`config.mk`:
```
export PLATFORM = ihp-sg13g2
export DESIGN_NAME = ifetch_queue_flat
export DESIGN_NICKNAME = d
export VERILOG_FILES = /design/src/rtl/ifetch_if.sv /design/src/rtl/ifetch_queue.sv /design/src/flat_wrapper.sv
export SDC_FILE = /design/constraint.sdc
export NUM_CORES = 1
export LEC_CHECK = 0
export ABC_CLOCK_PERIOD_IN_PS = 9440
export BUFFER_PORTS_ARGS = -buffer_cell sg13g2_buf_4
export CAP_MARGIN = 20
export CORE_UTILIZATION = 54
export DETAILED_ROUTE_END_ITERATION = 8
export GPL_TIMING_DRIVEN = 0
export PLACE_DENSITY = 0.76
export SLEW_MARGIN = 20
export SYNTH_ARGS = -nofsm -noshare
export SYNTH_HDL_FRONTEND = slang
export SYNTH_SLANG_ARGS = --single-unit
```
`constraint.sdc`:
```
create_clock -name clk -period 9.44 [get_ports clk]
set_input_delay 0.472 -clock clk [delete_from_list [all_inputs] [get_ports clk]]
set_output_delay 0.472 -clock clk [all_outputs]
set_load 0.01 [all_outputs]
```
`src/rtl/ifetch_if.sv`:
```
// Fetch-stage bundle: memory-controller req/done handshake plus the ID-facing queue head
// and the EX redirect inputs. The master modport is the fetch stage itself.
interface ifetch_if #(
    parameter int unsigned ADDR_W = 32,
    parameter int unsigned INST_W = 32
);
    logic              mem_req_o;
    logic [ADDR_W-1:0] mem_addr_o;
    logic [INST_W-1:0] mem_inst_i;
    logic              mem_done_i;
    logic              redirect_i;
    logic [ADDR_W-1:0] redirect_pc_i;
    logic              id_stall_i;
    logic              if_valid_o;
    logic [ADDR_W-1:0] if_pc_o;
    logic [INST_W-1:0] if_inst_o;
    logic              if_pred_taken_o;
    logic              if_full_o;

    modport master (
        output mem_req_o, mem_addr_o, if_valid_o, if_pc_o, if_inst_o, if_pred_taken_o, if_full_o,
        input  mem_inst_i, mem_done_i, redirect_i, redirect_pc_i, id_stall_i
    );

    modport slave (
        input  mem_req_o, mem_addr_o, if_valid_o, if_pc_o, if_inst_o, if_pred_taken_o, if_full_o,
        output mem_inst_i, mem_done_i, redirect_i, redirect_pc_i, id_stall_i
    );
endinterface

```
`src/rtl/ifetch_queue.sv`:
```
// Instruction-fetch stage with a DEPTH-entry prefetch queue, one request in flight, redirect flush.
// Optional JAL static prediction on push is enabled by defining IF_JAL_PRED_EN.
module ifetch_queue #(
    parameter int unsigned       ADDR_W   = 32,
    parameter int unsigned       INST_W   = 32,
    parameter int unsigned       DEPTH    = 4,
    parameter logic [ADDR_W-1:0] RESET_PC = '0
) (
    input  logic     clk,
    input  logic     rst,
    input  logic     rdy,
    ifetch_if.master bus
);
    localparam int unsigned       PTR_W      = $clog2(DEPTH);
    localparam int unsigned       CNT_W      = PTR_W + 1;
    localparam logic [CNT_W-1:0]  FULL_CNT   = CNT_W'(DEPTH);
    localparam logic [ADDR_W-1:0] INST_BYTES = ADDR_W'(4);

    typedef enum logic [1:0] {
        IDLE = 2'd0,
        WAIT = 2'd1,
        DROP = 2'd2
    } state_e;

    state_e            state_q, state_d;
    logic [ADDR_W-1:0] fetch_pc_q, fetch_pc_d;
    logic [ADDR_W-1:0] drop_addr_q, drop_addr_d;
    logic [PTR_W-1:0]  rd_ptr_q, rd_ptr_d;
    logic [PTR_W-1:0]  wr_ptr_q, wr_ptr_d;
    logic [CNT_W-1:0]  count_q, count_d;
    logic [ADDR_W-1:0] pc_mem_q   [DEPTH];
    logic [ADDR_W-1:0] pc_mem_d   [DEPTH];
    logic [INST_W-1:0] inst_mem_q [DEPTH];
    logic [INST_W-1:0] inst_mem_d [DEPTH];
    logic [ADDR_W-1:0] next_pc;
    logic              pop;
    logic              push;

`ifdef IF_JAL_PRED_EN
    logic              is_jal;
    logic [ADDR_W-1:0] jal_off;
    logic [DEPTH-1:0]  pred_mem_q, pred_mem_d;

    // JAL immediate is sign-extended from its 21-bit scrambled encoding
    always_comb begin
        is_jal  = (bus.mem_inst_i[6:0] == 7'b1101111);
        jal_off = ADDR_W'($signed({bus.mem_inst_i[31], bus.mem_inst_i[19:12], bus.mem_inst_i[20],
                                   bus.mem_inst_i[30:21], 1'b0}));
        next_pc = fetch_pc_q + (is_jal ? jal_off : INST_BYTES);
    end

    always_comb begin
        pred_mem_d = pred_mem_q;
        if (push) begin
            pred_mem_d[wr_ptr_q] = is_jal;
        end
    end

    always_ff @(posedge clk or posedge rst) begin
        if (rst) begin
            pred_mem_q <= '0;
        end else if (rdy) begin
            pred_mem_q <= pred_mem_d;
        end
    end

    assign bus.if_pred_taken_o = pred_mem_q[rd_ptr_q];
`else
    assign next_pc             = fetch_pc_q + INST_BYTES;
    assign bus.if_pred_taken_o = 1'b0;
`endif

    // Fetch FSM and queue bookkeeping; redirect overrides both push and pop
    always_comb begin
        state_d     = state_q;
        fetch_pc_d  = fetch_pc_q;
        drop_addr_d = drop_addr_q;
        rd_ptr_d    = rd_ptr_q;
        wr_ptr_d    = wr_ptr_q;
        count_d     = count_q;
        pc_mem_d    = pc_mem_q;
        inst_mem_d  = inst_mem_q;
        push        = 1'b0;
        pop         = (count_q != '0) && !bus.id_stall_i && !bus.redirect_i;

        unique case (state_q)
            IDLE: begin
                if (bus.redirect_i) begin
                    fetch_pc_d = bus.redirect_pc_i;
                    state_d    = WAIT;
                end else if ((count_q < FULL_CNT) || pop) begin
                    state_d = WAIT;
                end
            end
            WAIT: begin
                if (bus.redirect_i) begin
                    fetch_pc_d = bus.redirect_pc_i;
                    if (!bus.mem_done_i) begin
                        // in-flight word must still be absorbed before the new fetch goes out
                        drop_addr_d = fetch_pc_q;
                        state_d     = DROP;
                    end
                end else if (bus.mem_done_i) begin
                    push       = 1'b1;
                    fetch_pc_d = next_pc;
                    if (!pop && (count_q == FULL_CNT - CNT_W'(1))) begin
                        state_d = IDLE;
                    end
                end
            end
            DROP: begin
                if (bus.redirect_i) begin
                    fetch_pc_d = bus.redirect_pc_i;
                end
                if (bus.mem_done_i) begin
                    state_d = WAIT;
                end
            end
            default: state_d = IDLE;
        endcase

        if (push) begin
            pc_mem_d[wr_ptr_q]   = fetch_pc_q;
            inst_mem_d[wr_ptr_q] = bus.mem_inst_i;
            wr_ptr_d             = wr_ptr_q + PTR_W'(1);
        end
        if (pop) begin
            rd_ptr_d = rd_ptr_q + PTR_W'(1);
        end
        count_d = count_q + CNT_W'(push) - CNT_W'(pop);

        if (bus.redirect_i) begin
            rd_ptr_d = '0;
            wr_ptr_d = '0;
            count_d  = '0;
        end
    end

    always_ff @(posedge clk or posedge rst) begin
        if (rst) begin
            state_q     <= IDLE;
            fetch_pc_q  <= RESET_PC;
            drop_addr_q <= '0;
            rd_ptr_q    <= '0;
            wr_ptr_q    <= '0;
            count_q     <= '0;
            pc_mem_q    <= '{default: '0};
            inst_mem_q  <= '{default: '0};
        end else if (rdy) begin
            state_q     <= state_d;
            fetch_pc_q  <= fetch_pc_d;
            drop_addr_q <= drop_addr_d;
            rd_ptr_q    <= rd_ptr_d;
            wr_ptr_q    <= wr_ptr_d;
            count_q     <= count_d;
            pc_mem_q    <= pc_mem_d;
            inst_mem_q  <= inst_mem_d;
        end
    end

    assign bus.mem_req_o  = (state_q != IDLE);
    assign bus.mem_addr_o = (state_q == DROP) ? drop_addr_q : fetch_pc_q;
    assign bus.if_valid_o = (count_q != '0);
    assign bus.if_full_o  = (count_q == FULL_CNT);
    assign bus.if_pc_o    = pc_mem_q[rd_ptr_q];
    assign bus.if_inst_o  = inst_mem_q[rd_ptr_q];

endmodule

```
`src/flat_wrapper.sv`:
```
// flat-port wrapper written by rule: the top's interface ports become plain ports
module ifetch_queue_flat 
#(
    parameter int unsigned       ADDR_W   = 32,
    parameter int unsigned       INST_W   = 32,
    parameter int unsigned       DEPTH    = 4,
    parameter logic [ADDR_W-1:0] RESET_PC = '0
)
  (clk, rst, rdy, bus_mem_req_o, bus_mem_addr_o, bus_if_valid_o, bus_if_pc_o, bus_if_inst_o, bus_if_pred_taken_o, bus_if_full_o, bus_mem_inst_i, bus_mem_done_i, bus_redirect_i, bus_redirect_pc_i, bus_id_stall_i);
  ifetch_if #(.ADDR_W(ADDR_W), .INST_W(INST_W)) bus_i ();
  input  logic clk;
  input  logic rst;
  input  logic rdy;
  output wire logic [$bits(bus_i.mem_req_o)-1:0] bus_mem_req_o;
  output wire logic [$bits(bus_i.mem_addr_o)-1:0] bus_mem_addr_o;
  output wire logic [$bits(bus_i.if_valid_o)-1:0] bus_if_valid_o;
  output wire logic [$bits(bus_i.if_pc_o)-1:0] bus_if_pc_o;
  output wire logic [$bits(bus_i.if_inst_o)-1:0] bus_if_inst_o;
  output wire logic [$bits(bus_i.if_pred_taken_o)-1:0] bus_if_pred_taken_o;
  output wire logic [$bits(bus_i.if_full_o)-1:0] bus_if_full_o;
  input wire logic [$bits(bus_i.mem_inst_i)-1:0] bus_mem_inst_i;
  input wire logic [$bits(bus_i.mem_done_i)-1:0] bus_mem_done_i;
  input wire logic [$bits(bus_i.redirect_i)-1:0] bus_redirect_i;
  input wire logic [$bits(bus_i.redirect_pc_i)-1:0] bus_redirect_pc_i;
  input wire logic [$bits(bus_i.id_stall_i)-1:0] bus_id_stall_i;
  assign bus_mem_req_o = bus_i.mem_req_o;
  assign bus_mem_addr_o = bus_i.mem_addr_o;
  assign bus_if_valid_o = bus_i.if_valid_o;
  assign bus_if_pc_o = bus_i.if_pc_o;
  assign bus_if_inst_o = bus_i.if_inst_o;
  assign bus_if_pred_taken_o = bus_i.if_pred_taken_o;
  assign bus_if_full_o = bus_i.if_full_o;
  assign bus_i.mem_inst_i = bus_mem_inst_i;
  assign bus_i.mem_done_i = bus_mem_done_i;
  assign bus_i.redirect_i = bus_redirect_i;
  assign bus_i.redirect_pc_i = bus_redirect_pc_i;
  assign bus_i.id_stall_i = bus_id_stall_i;
  ifetch_queue #(.ADDR_W(ADDR_W), .INST_W(INST_W), .DEPTH(DEPTH), .RESET_PC(RESET_PC)) u_core (.clk(clk), .rst(rst), .rdy(rdy), .bus(bus_i));
endmodule
```
==> results of run 1 <==
-- per-layer routing --
layer	routed length (um)	share of wire [%]	GRT usage, %
Metal5	10	0.017	0
Metal3	25700	45	17.2
Metal4	2180	3.8	0.515
Metal2	29500	51	26.1
-- registers in the layout, summed over array words and instances (netlist names) --
register and cells:
u_core.fetch_pc_q 32, u_core.drop_addr_q 32, u_core.inst_mem_q 128, u_core.state_q 2, u_core.wr_ptr_q 2, u_core.rd_ptr_q 2, u_core.count_q 3, u_core.pc_mem_q 128
-- worst max-delay path by stage --
stage | from | end | depth (start not counted) | slack (ns)
6_report | u_core.rd_ptr_q[0]$_DFFE_PP0P_ | bus_if_pc_o[26] | 7 | 6.76
5_1_grt | u_core.rd_ptr_q[0]$_DFFE_PP0P_ | bus_if_pc_o[26] | 7 | 6.61
4_1_cts | u_core.rd_ptr_q[0]$_DFFE_PP0P_ | bus_if_pc_o[26] | 7 | 6.72
3_5_place_dp | rdy | u_core.pc_mem_q[16]$_DFFE_PP0P_ | 11 | 6.91
3_3_place_gp | rst | u_core.pc_mem_q[109]$_DFFE_PP0P_ | 2 | 1.06
2_1_floorplan | rst | u_core.count_q[0]$_DFFE_PP0P_ | 1 | 3.22
-- logic make-up after synthesis --
group	synth area share (%)
multiplexers	29.4
flip-flops	57.1
AND/OR/NAND/NOR	5.94
buffers and inverters	4.66
AO/OA/AOI/OAI	2.81
XOR/XNOR	0.103
other	0.0257
-- cells in the final DEF (no fill, tap or decap), types with 2 or more instances in the layout --
| cell | Yosys | layout |
|---|---|---|
| nand2b_1 | 9 | 9 |
| buf_16 | 1 | 50 |
| buf_4 | 23 | 188 |
| a21o_1 | 4 | 4 |
| nor3_1 | 24 | 24 |
| and2_1 | 4 | 4 |
| nor2b_1 | 4 | 4 |
| nand2_1 | 23 | 23 |
| dfrbpq_1 | 329 | 329 |
| nor4_1 | 9 | 9 |
| nand3_1 | 29 | 29 |
| a21oi_1 | 17 | 17 |
| mux2_1 | 322 | 322 |
| nand3b_1 | 4 | 4 |
| or4_1 | 4 | 4 |
| buf_8 | 5 | 14 |
| a221oi_1 | 9 | 9 |
| inv_1 | 21 | 22 |
| mux4_1 | 64 | 64 |
| nor2_1 | 22 | 22 |
| or3_1 | 2 | 2 |
| buf_2 | 21 | 21 |
| or2_1 | 6 | 6 |
| o21ai_1 | 35 | 35 |
| and4_1 | 6 | 6 |
| nand4_1 | 14 | 14 |
| and3_1 | 11 | 11 |
| a22oi_1 | 13 | 13 |
| buf_1 | 71 | 230 |
-- metrics by stage --
step / cell area (sq um) / setup WS (ns) / cells / hold WS, ns
3_3_place_gp: 30600 / 1.06 / 1278 / 0.308
2_1_floorplan: 28200 / 3.22 / 1113 / 0.299
5_1_grt: 34200 / 6.61 / 1496 / 0.305
3_5_place_dp: 31800 / 6.91 / 1437 / 0.309
4_1_cts: 34200 / 6.72 / 1496 / 0.317
6_report: 34200 / 6.76 / 1496 / 0.315
-- critical path, stage by stage (launching register included) --
cell	delay (ns)
dfrbpq_1	0.17
buf_1	0.12
buf_2	0.13
buf_1	0.30
buf_1	0.28
buf_1	0.42
mux4_1	0.37
buf_4	0.10
-- synthesized netlist by cell type (all sizes together) (2+ instances only) --
| cell type | n | share of area (%) |
|---|---|---|
| nor3 | 25 | 0.83 |
| nor4 | 10 | 0.42 |
| and4 | 6 | 0.31 |
| buf | 121 | 4.3 |
| a22oi | 13 | 0.50 |
| o21ai | 35 | 1.1 |
| mux2 | 323 | 21 |
| dfrbpq | 329 | 57 |
| nand2 | 23 | 0.59 |
| inv | 21 | 0.40 |
| or2 | 6 | 0.19 |
| a21oi | 17 | 0.55 |
| or4 | 4 | 0.21 |
| nand4 | 14 | 0.54 |
| nand3 | 29 | 0.93 |
| nand2b | 9 | 0.29 |
| nor2 | 23 | 0.60 |
| nor2b | 4 | 0.13 |
| or3 | 2 | 0.090 |
| and2 | 4 | 0.13 |
| nand3b | 4 | 0.18 |
| a221oi | 9 | 0.46 |
| a21o | 4 | 0.18 |
| mux4 | 64 | 8.6 |
| and3 | 11 | 0.49 |
-- power breakdown --
group,total [uW],internal (uW),switching [uW]
Combinational,1450,840,607
Sequential,2890,2700,190
Clock,1230,820,409
Total,5560,4360,1210
-- area by class of cell --
class | count | area (sq um) | share of cell area [%]
Inverter | 21 | 114 | 0.334
Clock inverter | 1 | 5.44 | 0.0159
Tie cell | 1 | 7.26 | 0.0212
Timing Repair Buffer | 324 | 3550 | 10.4
Clock buffer | 58 | 2430 | 7.11
Multi-Input combinational cell | 641 | 10800 | 31.6
Sequential cell | 329 | 16100 | 47.1
Buffer | 121 | 1200 | 3.51
==> summary.md, run 1 <==
| Metric | Value |
|---|---|
| Setup slack, reg-to-reg | roughly 7.1 ns |
| Pwr/cell area | 163 nW/um^2 |
| I/O Pins | 170 |
| Slew headroom | 80.5% |
| Post-CTS sizing | 0 |
| Avg Cell Area, Syn | 25.4 sq um |
| Final Hold Fails | 0 |
| Crit path DAT | 2.21 ns |
| Max-fanout violation count | 0 |
| Setup TNS | 0 ns |
| Synth Instances | 1,113 |
| CTS tree | done |
| Half-perimeter wire length after placement | around 44,000 um |
| Synthesis-to-finish area growth | 21.2% |
| Hold Crit Start | u_core.drop_addr_q[2]$_DFFE_PP0P_ |
| Max-Cap Viols | 0 |
| Die Y | ~260 um |
| DR iter-0 viols | around 570 |
| Worst hold path class | reg2reg |
| Reg2reg end | u_core.inst_mem_q[18]$_DFFE_PP0P_ |
| Post-synthesis sequential area ratio | around 57% |
| Final setup violation count | 0 |
| CP Data Required Time | roughly 9.0 ns |
| GRT Overall Usage | a little over a tenth |
| Share of cells above drive strength 1 | a little under a fifth |
| Peak Freq | approximately 0.37 GHz |
| Routed Wire Length | between 50,000 and 60,000 um |
| Global-route wire length before repair | approximately 86,000 um |
| Worst Setup Start Kind | flip-flop |
| Max Slew Vio Count | 0 |
| Total core area | roughly 52,000 sq um |
| Antenna cell count | 0 |
| H-tree levels | 3 |
| Cell variety after synth | 36 |
| Hold EP | u_core.drop_addr_q[2]$_DFFE_PP0P_ |
| Vias/cell | approximately 7.0 |
| # fillers | about 2,200 |
| Synth Net Count | between 1,000 and 1,500 |
| DRC violations left | 0 |
| # hold bufs at CTS | 0 |
| Setup crit end kind | primary output |
| Peak supply drop | ~1.7 mV |
| Well Taps | 0 |
| Starting Density | approximately 55% |
| Setup Crit Path Kind | reg2out |
| Die ar. | 69,500 sq um |
| Num CTS Buffers | slightly above 50 |
| Wirelength per Cell | 38.4 um |
| Syn Std Cell Area | 28,200 sq um |
| CTS clk-pin slew, worst paths | about 0.030 ns |
| CTS Buffer Depth | 3 |
| Worst slew pin tran | a little under 0.5 ns |
| Hold path cells | 1 |
| Most used DFF post-synth | dfrbpq_1 |
| RSZ-0062 raised after global routing | no |
| Outcome | finished, final reports clean |
| R2r startpoint | u_core.state_q[0]$_DFFE_PP0P_ |
| Leakage | between 1 and 1.5 uW |
| Initial antenna violation count | 0 |
| Cell Rows | 60 |
| Drt first pass iters | 5 |
| RePlAce Congestion | roughly 0.50 |
| R2R depth | 13 |
| Crit share post-route | between 20% and 30% |
| Synth Warn # | 1 |
| Power, Total | 5560 uW |
| Worst-skew pair later-pin latency | between 0.3 and 0.4 ns |
| Root buffer cell | buf_8 |
| Largest net degree at the start of global routing | 9 |
| Final ANT Viol Nets | 0 |
| Clock Sinks | 329 |
| Grt total ovfl | 0 |
| Final Util | ~66% |
| Post-layout minimum cycle time | around 2.7 ns |
| Via count | between 10,000 and 15,000 |
| Fin nets | around 1,600 |
| Count of input and output buffers | around 170 |
| Vias in the first global route | around 11,000 |
| Postcts setup bufs | 0 |
| #FFs+latches synth | around 330 |
| Clock Skew | 0.0111 ns |
| Die Wd | 264 um |
| CP Max Fanout | 8 |
No activity file was read; power rests on OpenSTA's default activity.
==> run 2: changes to the inputs <==
--- a/config.mk
+++ b/config.mk
@@ -5,13 +5,13 @@
 export SDC_FILE = /design/constraint.sdc
 export NUM_CORES = 1
 export LEC_CHECK = 0
-export ABC_CLOCK_PERIOD_IN_PS = 9440
+export ABC_CLOCK_PERIOD_IN_PS = 2400
 export BUFFER_PORTS_ARGS = -buffer_cell sg13g2_buf_4
 export CAP_MARGIN = 20
-export CORE_UTILIZATION = 54
+export CORE_UTILIZATION = 53
 export DETAILED_ROUTE_END_ITERATION = 8
 export GPL_TIMING_DRIVEN = 0
-export PLACE_DENSITY = 0.76
+export PLACE_DENSITY = 0.77
 export SLEW_MARGIN = 20
 export SYNTH_ARGS = -nofsm -noshare
 export SYNTH_HDL_FRONTEND = slang
==> constraint.sdc (replaced) <==
create_clock -name clk -period 2.4 [get_ports clk]
set_input_delay 0.12 -clock clk [delete_from_list [all_inputs] [get_ports clk]]
set_output_delay 0.12 -clock clk [all_outputs]
set_load 0.01 [all_outputs]
==> summary.md, run 2 (synthesized netlist as in run 1, its figures left out) <==
| Metric | Value |
|---|---|
| Outcome | finished, final reports clean (unchanged) |
| R2r startpoint | u_core.state_q[0]$_DFFE_PP0P_ (unchanged) |
| Most common cell after layout, fill and taps aside | dfrbpq_1 (unchanged) |
| Drt first pass iters | 4 (was 5) |
| Worst slew pin tran | 0.432 ns (was 0.490 ns) |
| Pwr/cell area | 629 nW/um^2 (was 163 nW/um^2) |
| Grt total ovfl | 0 (unchanged) |
| Setup Crit Path Kind | reg2reg (was reg2out) |
| Die ar. | 70,700 sq um (was 69,500 sq um) |
| Largest registers | u_core.inst_mem_q (128), u_core.pc_mem_q (128) (unchanged) |
| Routed Wire Length | 58,300 um (was 57,400 um) |
| Starting Density | 54.0% (was 54.6%) |
| Peak supply drop | 5.98 mV (was 1.70 mV) |
| Worst-skew pair later-pin latency | 0.32 ns (about the same) |
| Die Wd | 266 um (was 264 um) |
| Dpl cell area | 31,800 sq um (about the same) |
| Max-fanout violation count | 0 (unchanged) |
| Fin nets | 1,602 (was 1,560) |
| Vias in the first global route | 11,500 (was 11,400) |
| Commonest non-fill, non-tap cells in the layout | dfrbpq_1, mux2_1, buf_1 (unchanged) |
| H-tree levels | 3 (unchanged) |
| I/O Pins | 170 (unchanged) |
| RSZ-0062 raised after global routing | no (unchanged) |
| CTS tree | done (unchanged) |
| Root buffer cell | buf_8 (unchanged) |
| Global-route wire length before repair | 87,900 um (was 86,100 um) |
| Setup crit end kind | flip-flop (was primary output) |
| Cell Rows | 60 (unchanged) |
| # fillers | 2,205 (was 2,220) |
| Count of input and output buffers | 165 (unchanged) |
| R2R depth | 13 (unchanged) |
| Setup slack, reg-to-reg | 0.15 ns (was 7.11 ns) |
| Max-Cap Viols | 0 (unchanged) |
| Final ANT Viol Nets | 0 (unchanged) |
| Vias/cell | 6.91 (was 6.96) |
| Hold Crit Start | bus_redirect_pc_i[17] (was u_core.drop_addr_q[2]$_DFFE_PP0P_) |
| Antenna cell count | 0 (unchanged) |
| Half-perimeter wire length after placement | 44,100 um (was 43,800 um) |
| CP Max Fanout | 8 (unchanged) |
| GRT Overall Usage | 10.8% (was 10.7%) |
| CTS Buffer Depth | 3 (unchanged) |
| Worst hold path class | in2reg (was reg2reg) |
| Worst Setup Start Kind | flip-flop (unchanged) |
| Synthesis-to-finish area growth | 23.7% (was 21.2%) |
| Final setup violation count | 0 (unchanged) |
| Reg2reg end | u_core.pc_mem_q[21]$_DFFE_PP0P_ (was u_core.inst_mem_q[18]$_DFFE_PP0P_) |
| Well Taps | 0 (unchanged) |
| Crit share post-route | 93.6% |
| Total core area | 52,300 sq um (was 51,700 sq um) |
| Worst setup path startpoint | u_core.state_q[0]$_DFFE_PP0P_ (was u_core.rd_ptr_q[0]$_DFFE_PP0P_) |
| Grt Metal4 use | 1.15% (was 0.515%) |
| Crit path DAT | 2.44 ns (was 2.21 ns) |
| Via count | 10,600 (was 10,400) |
| DR iter-0 viols | 630 (was 572) |
| CTS clk-pin slew, worst paths | 0.03 ns (about the same) |
| Setup TNS | 0 ns (unchanged) |
| Slew headroom | 82.8% (was 80.5%) |
| Power, Total | 22,000 uW (was 5560 uW) |
| Largest net degree at the start of global routing | 9 (unchanged) |
| GR Layer Usage Metal3 | 16.8% (was 17.2%) |
| Leakage | 1.39 uW (was 1.38 uW) |
| Hold path cells | 3 (was 1) |
| CP Data Required Time | 2.60 ns (was 8.97 ns) |
| DRC violations left | 0 (unchanged) |
| Peak Freq | between 0.4 and 0.5 GHz |
| Wirelength per Cell | 37.9 um (was 38.4 um) |
| Num CTS Buffers | 51 (unchanged) |
| Area of the multi-input gates | 10,800 sq um (unchanged) |
| Max Slew Vio Count | 0 (unchanged) |
| Die Y | 266 um (was 264 um) |
| Post-layout minimum cycle time | approximately 2.2 ns |
| Initial antenna violation count | 0 (unchanged) |
| Gr busiest metal | Metal2 (unchanged) |
| Cell area after layout | 34,900 sq um (was 34,200 sq um) |
| Final Hold Fails | 0 (unchanged) |
| Hold EP | u_core.fetch_pc_q[17]$_DFFE_PP0P_ (was u_core.drop_addr_q[2]$_DFFE_PP0P_) |
| Share of cells above drive strength 1 | 18.5% (about the same) |
| Clock Sinks | 329 (unchanged) |
| Clock Skew | 0.00623 ns (was 0.0111 ns) |
| RePlAce Congestion | 0.496 (was 0.499) |
| Register area | 16,100 sq um (unchanged) |
| GR Util Metal2 | 26.2% (was 26.1%) |
run 2: cell count changes in the layout (fill, tap and decap cells not counted):
cell and change:
inv_1 -1, dlygate4sd3_1 +43, inv_4 +1, buf_1 -8, buf_2 +7
run 2: worst max path at each step:
stage	endpoint	slack [ns]	cells after the start
after detailed placement	u_core.pc_mem_q[13]$_DFFE_PP0P_	0.03	13
final	u_core.pc_mem_q[21]$_DFFE_PP0P_	0.15	13
after CTS	bus_if_pc_o[10]	0.007	7
after floorplan	u_core.count_q[0]$_DFFE_PP0P_	0.64	1
after global routing	u_core.inst_mem_q[118]$_DFFE_PP0P_	0.009	13
after global placement	u_core.pc_mem_q[37]$_DFFE_PP0P_	-0.12	2
run 2: worst max-delay path: stages, from the launching register on:
cell,delay [ns]
dfrbpq_1,0.17
buf_4,0.08
buf_1,0.15
nand2b_1,0.10
buf_2,0.12
nand2b_1,0.10
buf_4,0.11
nor2_2,0.19
and3_1,0.18
buf_4,0.11
buf_2,0.17
buf_4,0.15
buf_1,0.26
mux2_1,0.22
run 2: where the power goes:
part	total, uW	switching, uW	internal (uW)
clock	4850	1630	3220
combinational	5750	2410	3340
sequential	11400	751	10600
total	22000	4790	17200
run 2: metrics by stage:
stage | std cells | hold slack, ns | setup WS (ns) | util [%]
after global routing | 1538 | 0.00667 | 0.00895 | 66.9
after floorplan | 1113 | 0.232 | 0.642 | -
after detailed placement | 1436 | 0.309 | 0.0261 | 60.8
after global placement | 1278 | 0.308 | -0.116 | 58.6
after CTS | 1538 | 0.00158 | 0.00668 | 66.9
final | 1538 | 0.0378 | 0.153 | 66.9
run 2: timing repair:
item | CTS | global route
resized for setup | 2 | 5
endpoints found under the hold margin | 132 | 0
hold buffers | 43 | 0
setup endpoints to repair | 3 | 154
setup buffers | 0 | 0
run 2: metal layers:
| metal | wire length, um | vias to the layer above | share of wire (%) |
|---|---|---|---|
| Metal2 | 30500 | 5089 | 52 |
| Metal4 | 2570 | 2 | 4.4 |
| Metal1 | - | 5259 | - |
| Metal5 | 2 | - | 0.0034 |
| Metal3 | 25300 | 277 | 43 |
run 2: final cells by class:
| type | count | area share, % |
|---|---|---|
| multi-input cells | 641 | 30.9 |
| repair buffers | 366 | 12.2 |
| inverters | 21 | 0.343 |
| plain buffers | 121 | 3.44 |
| clock buffers | 58 | 6.97 |
| tie cells | 1 | 0.0208 |
| clock inverters | 1 | 0.0156 |
| flip-flops and latches | 329 | 46.1 |
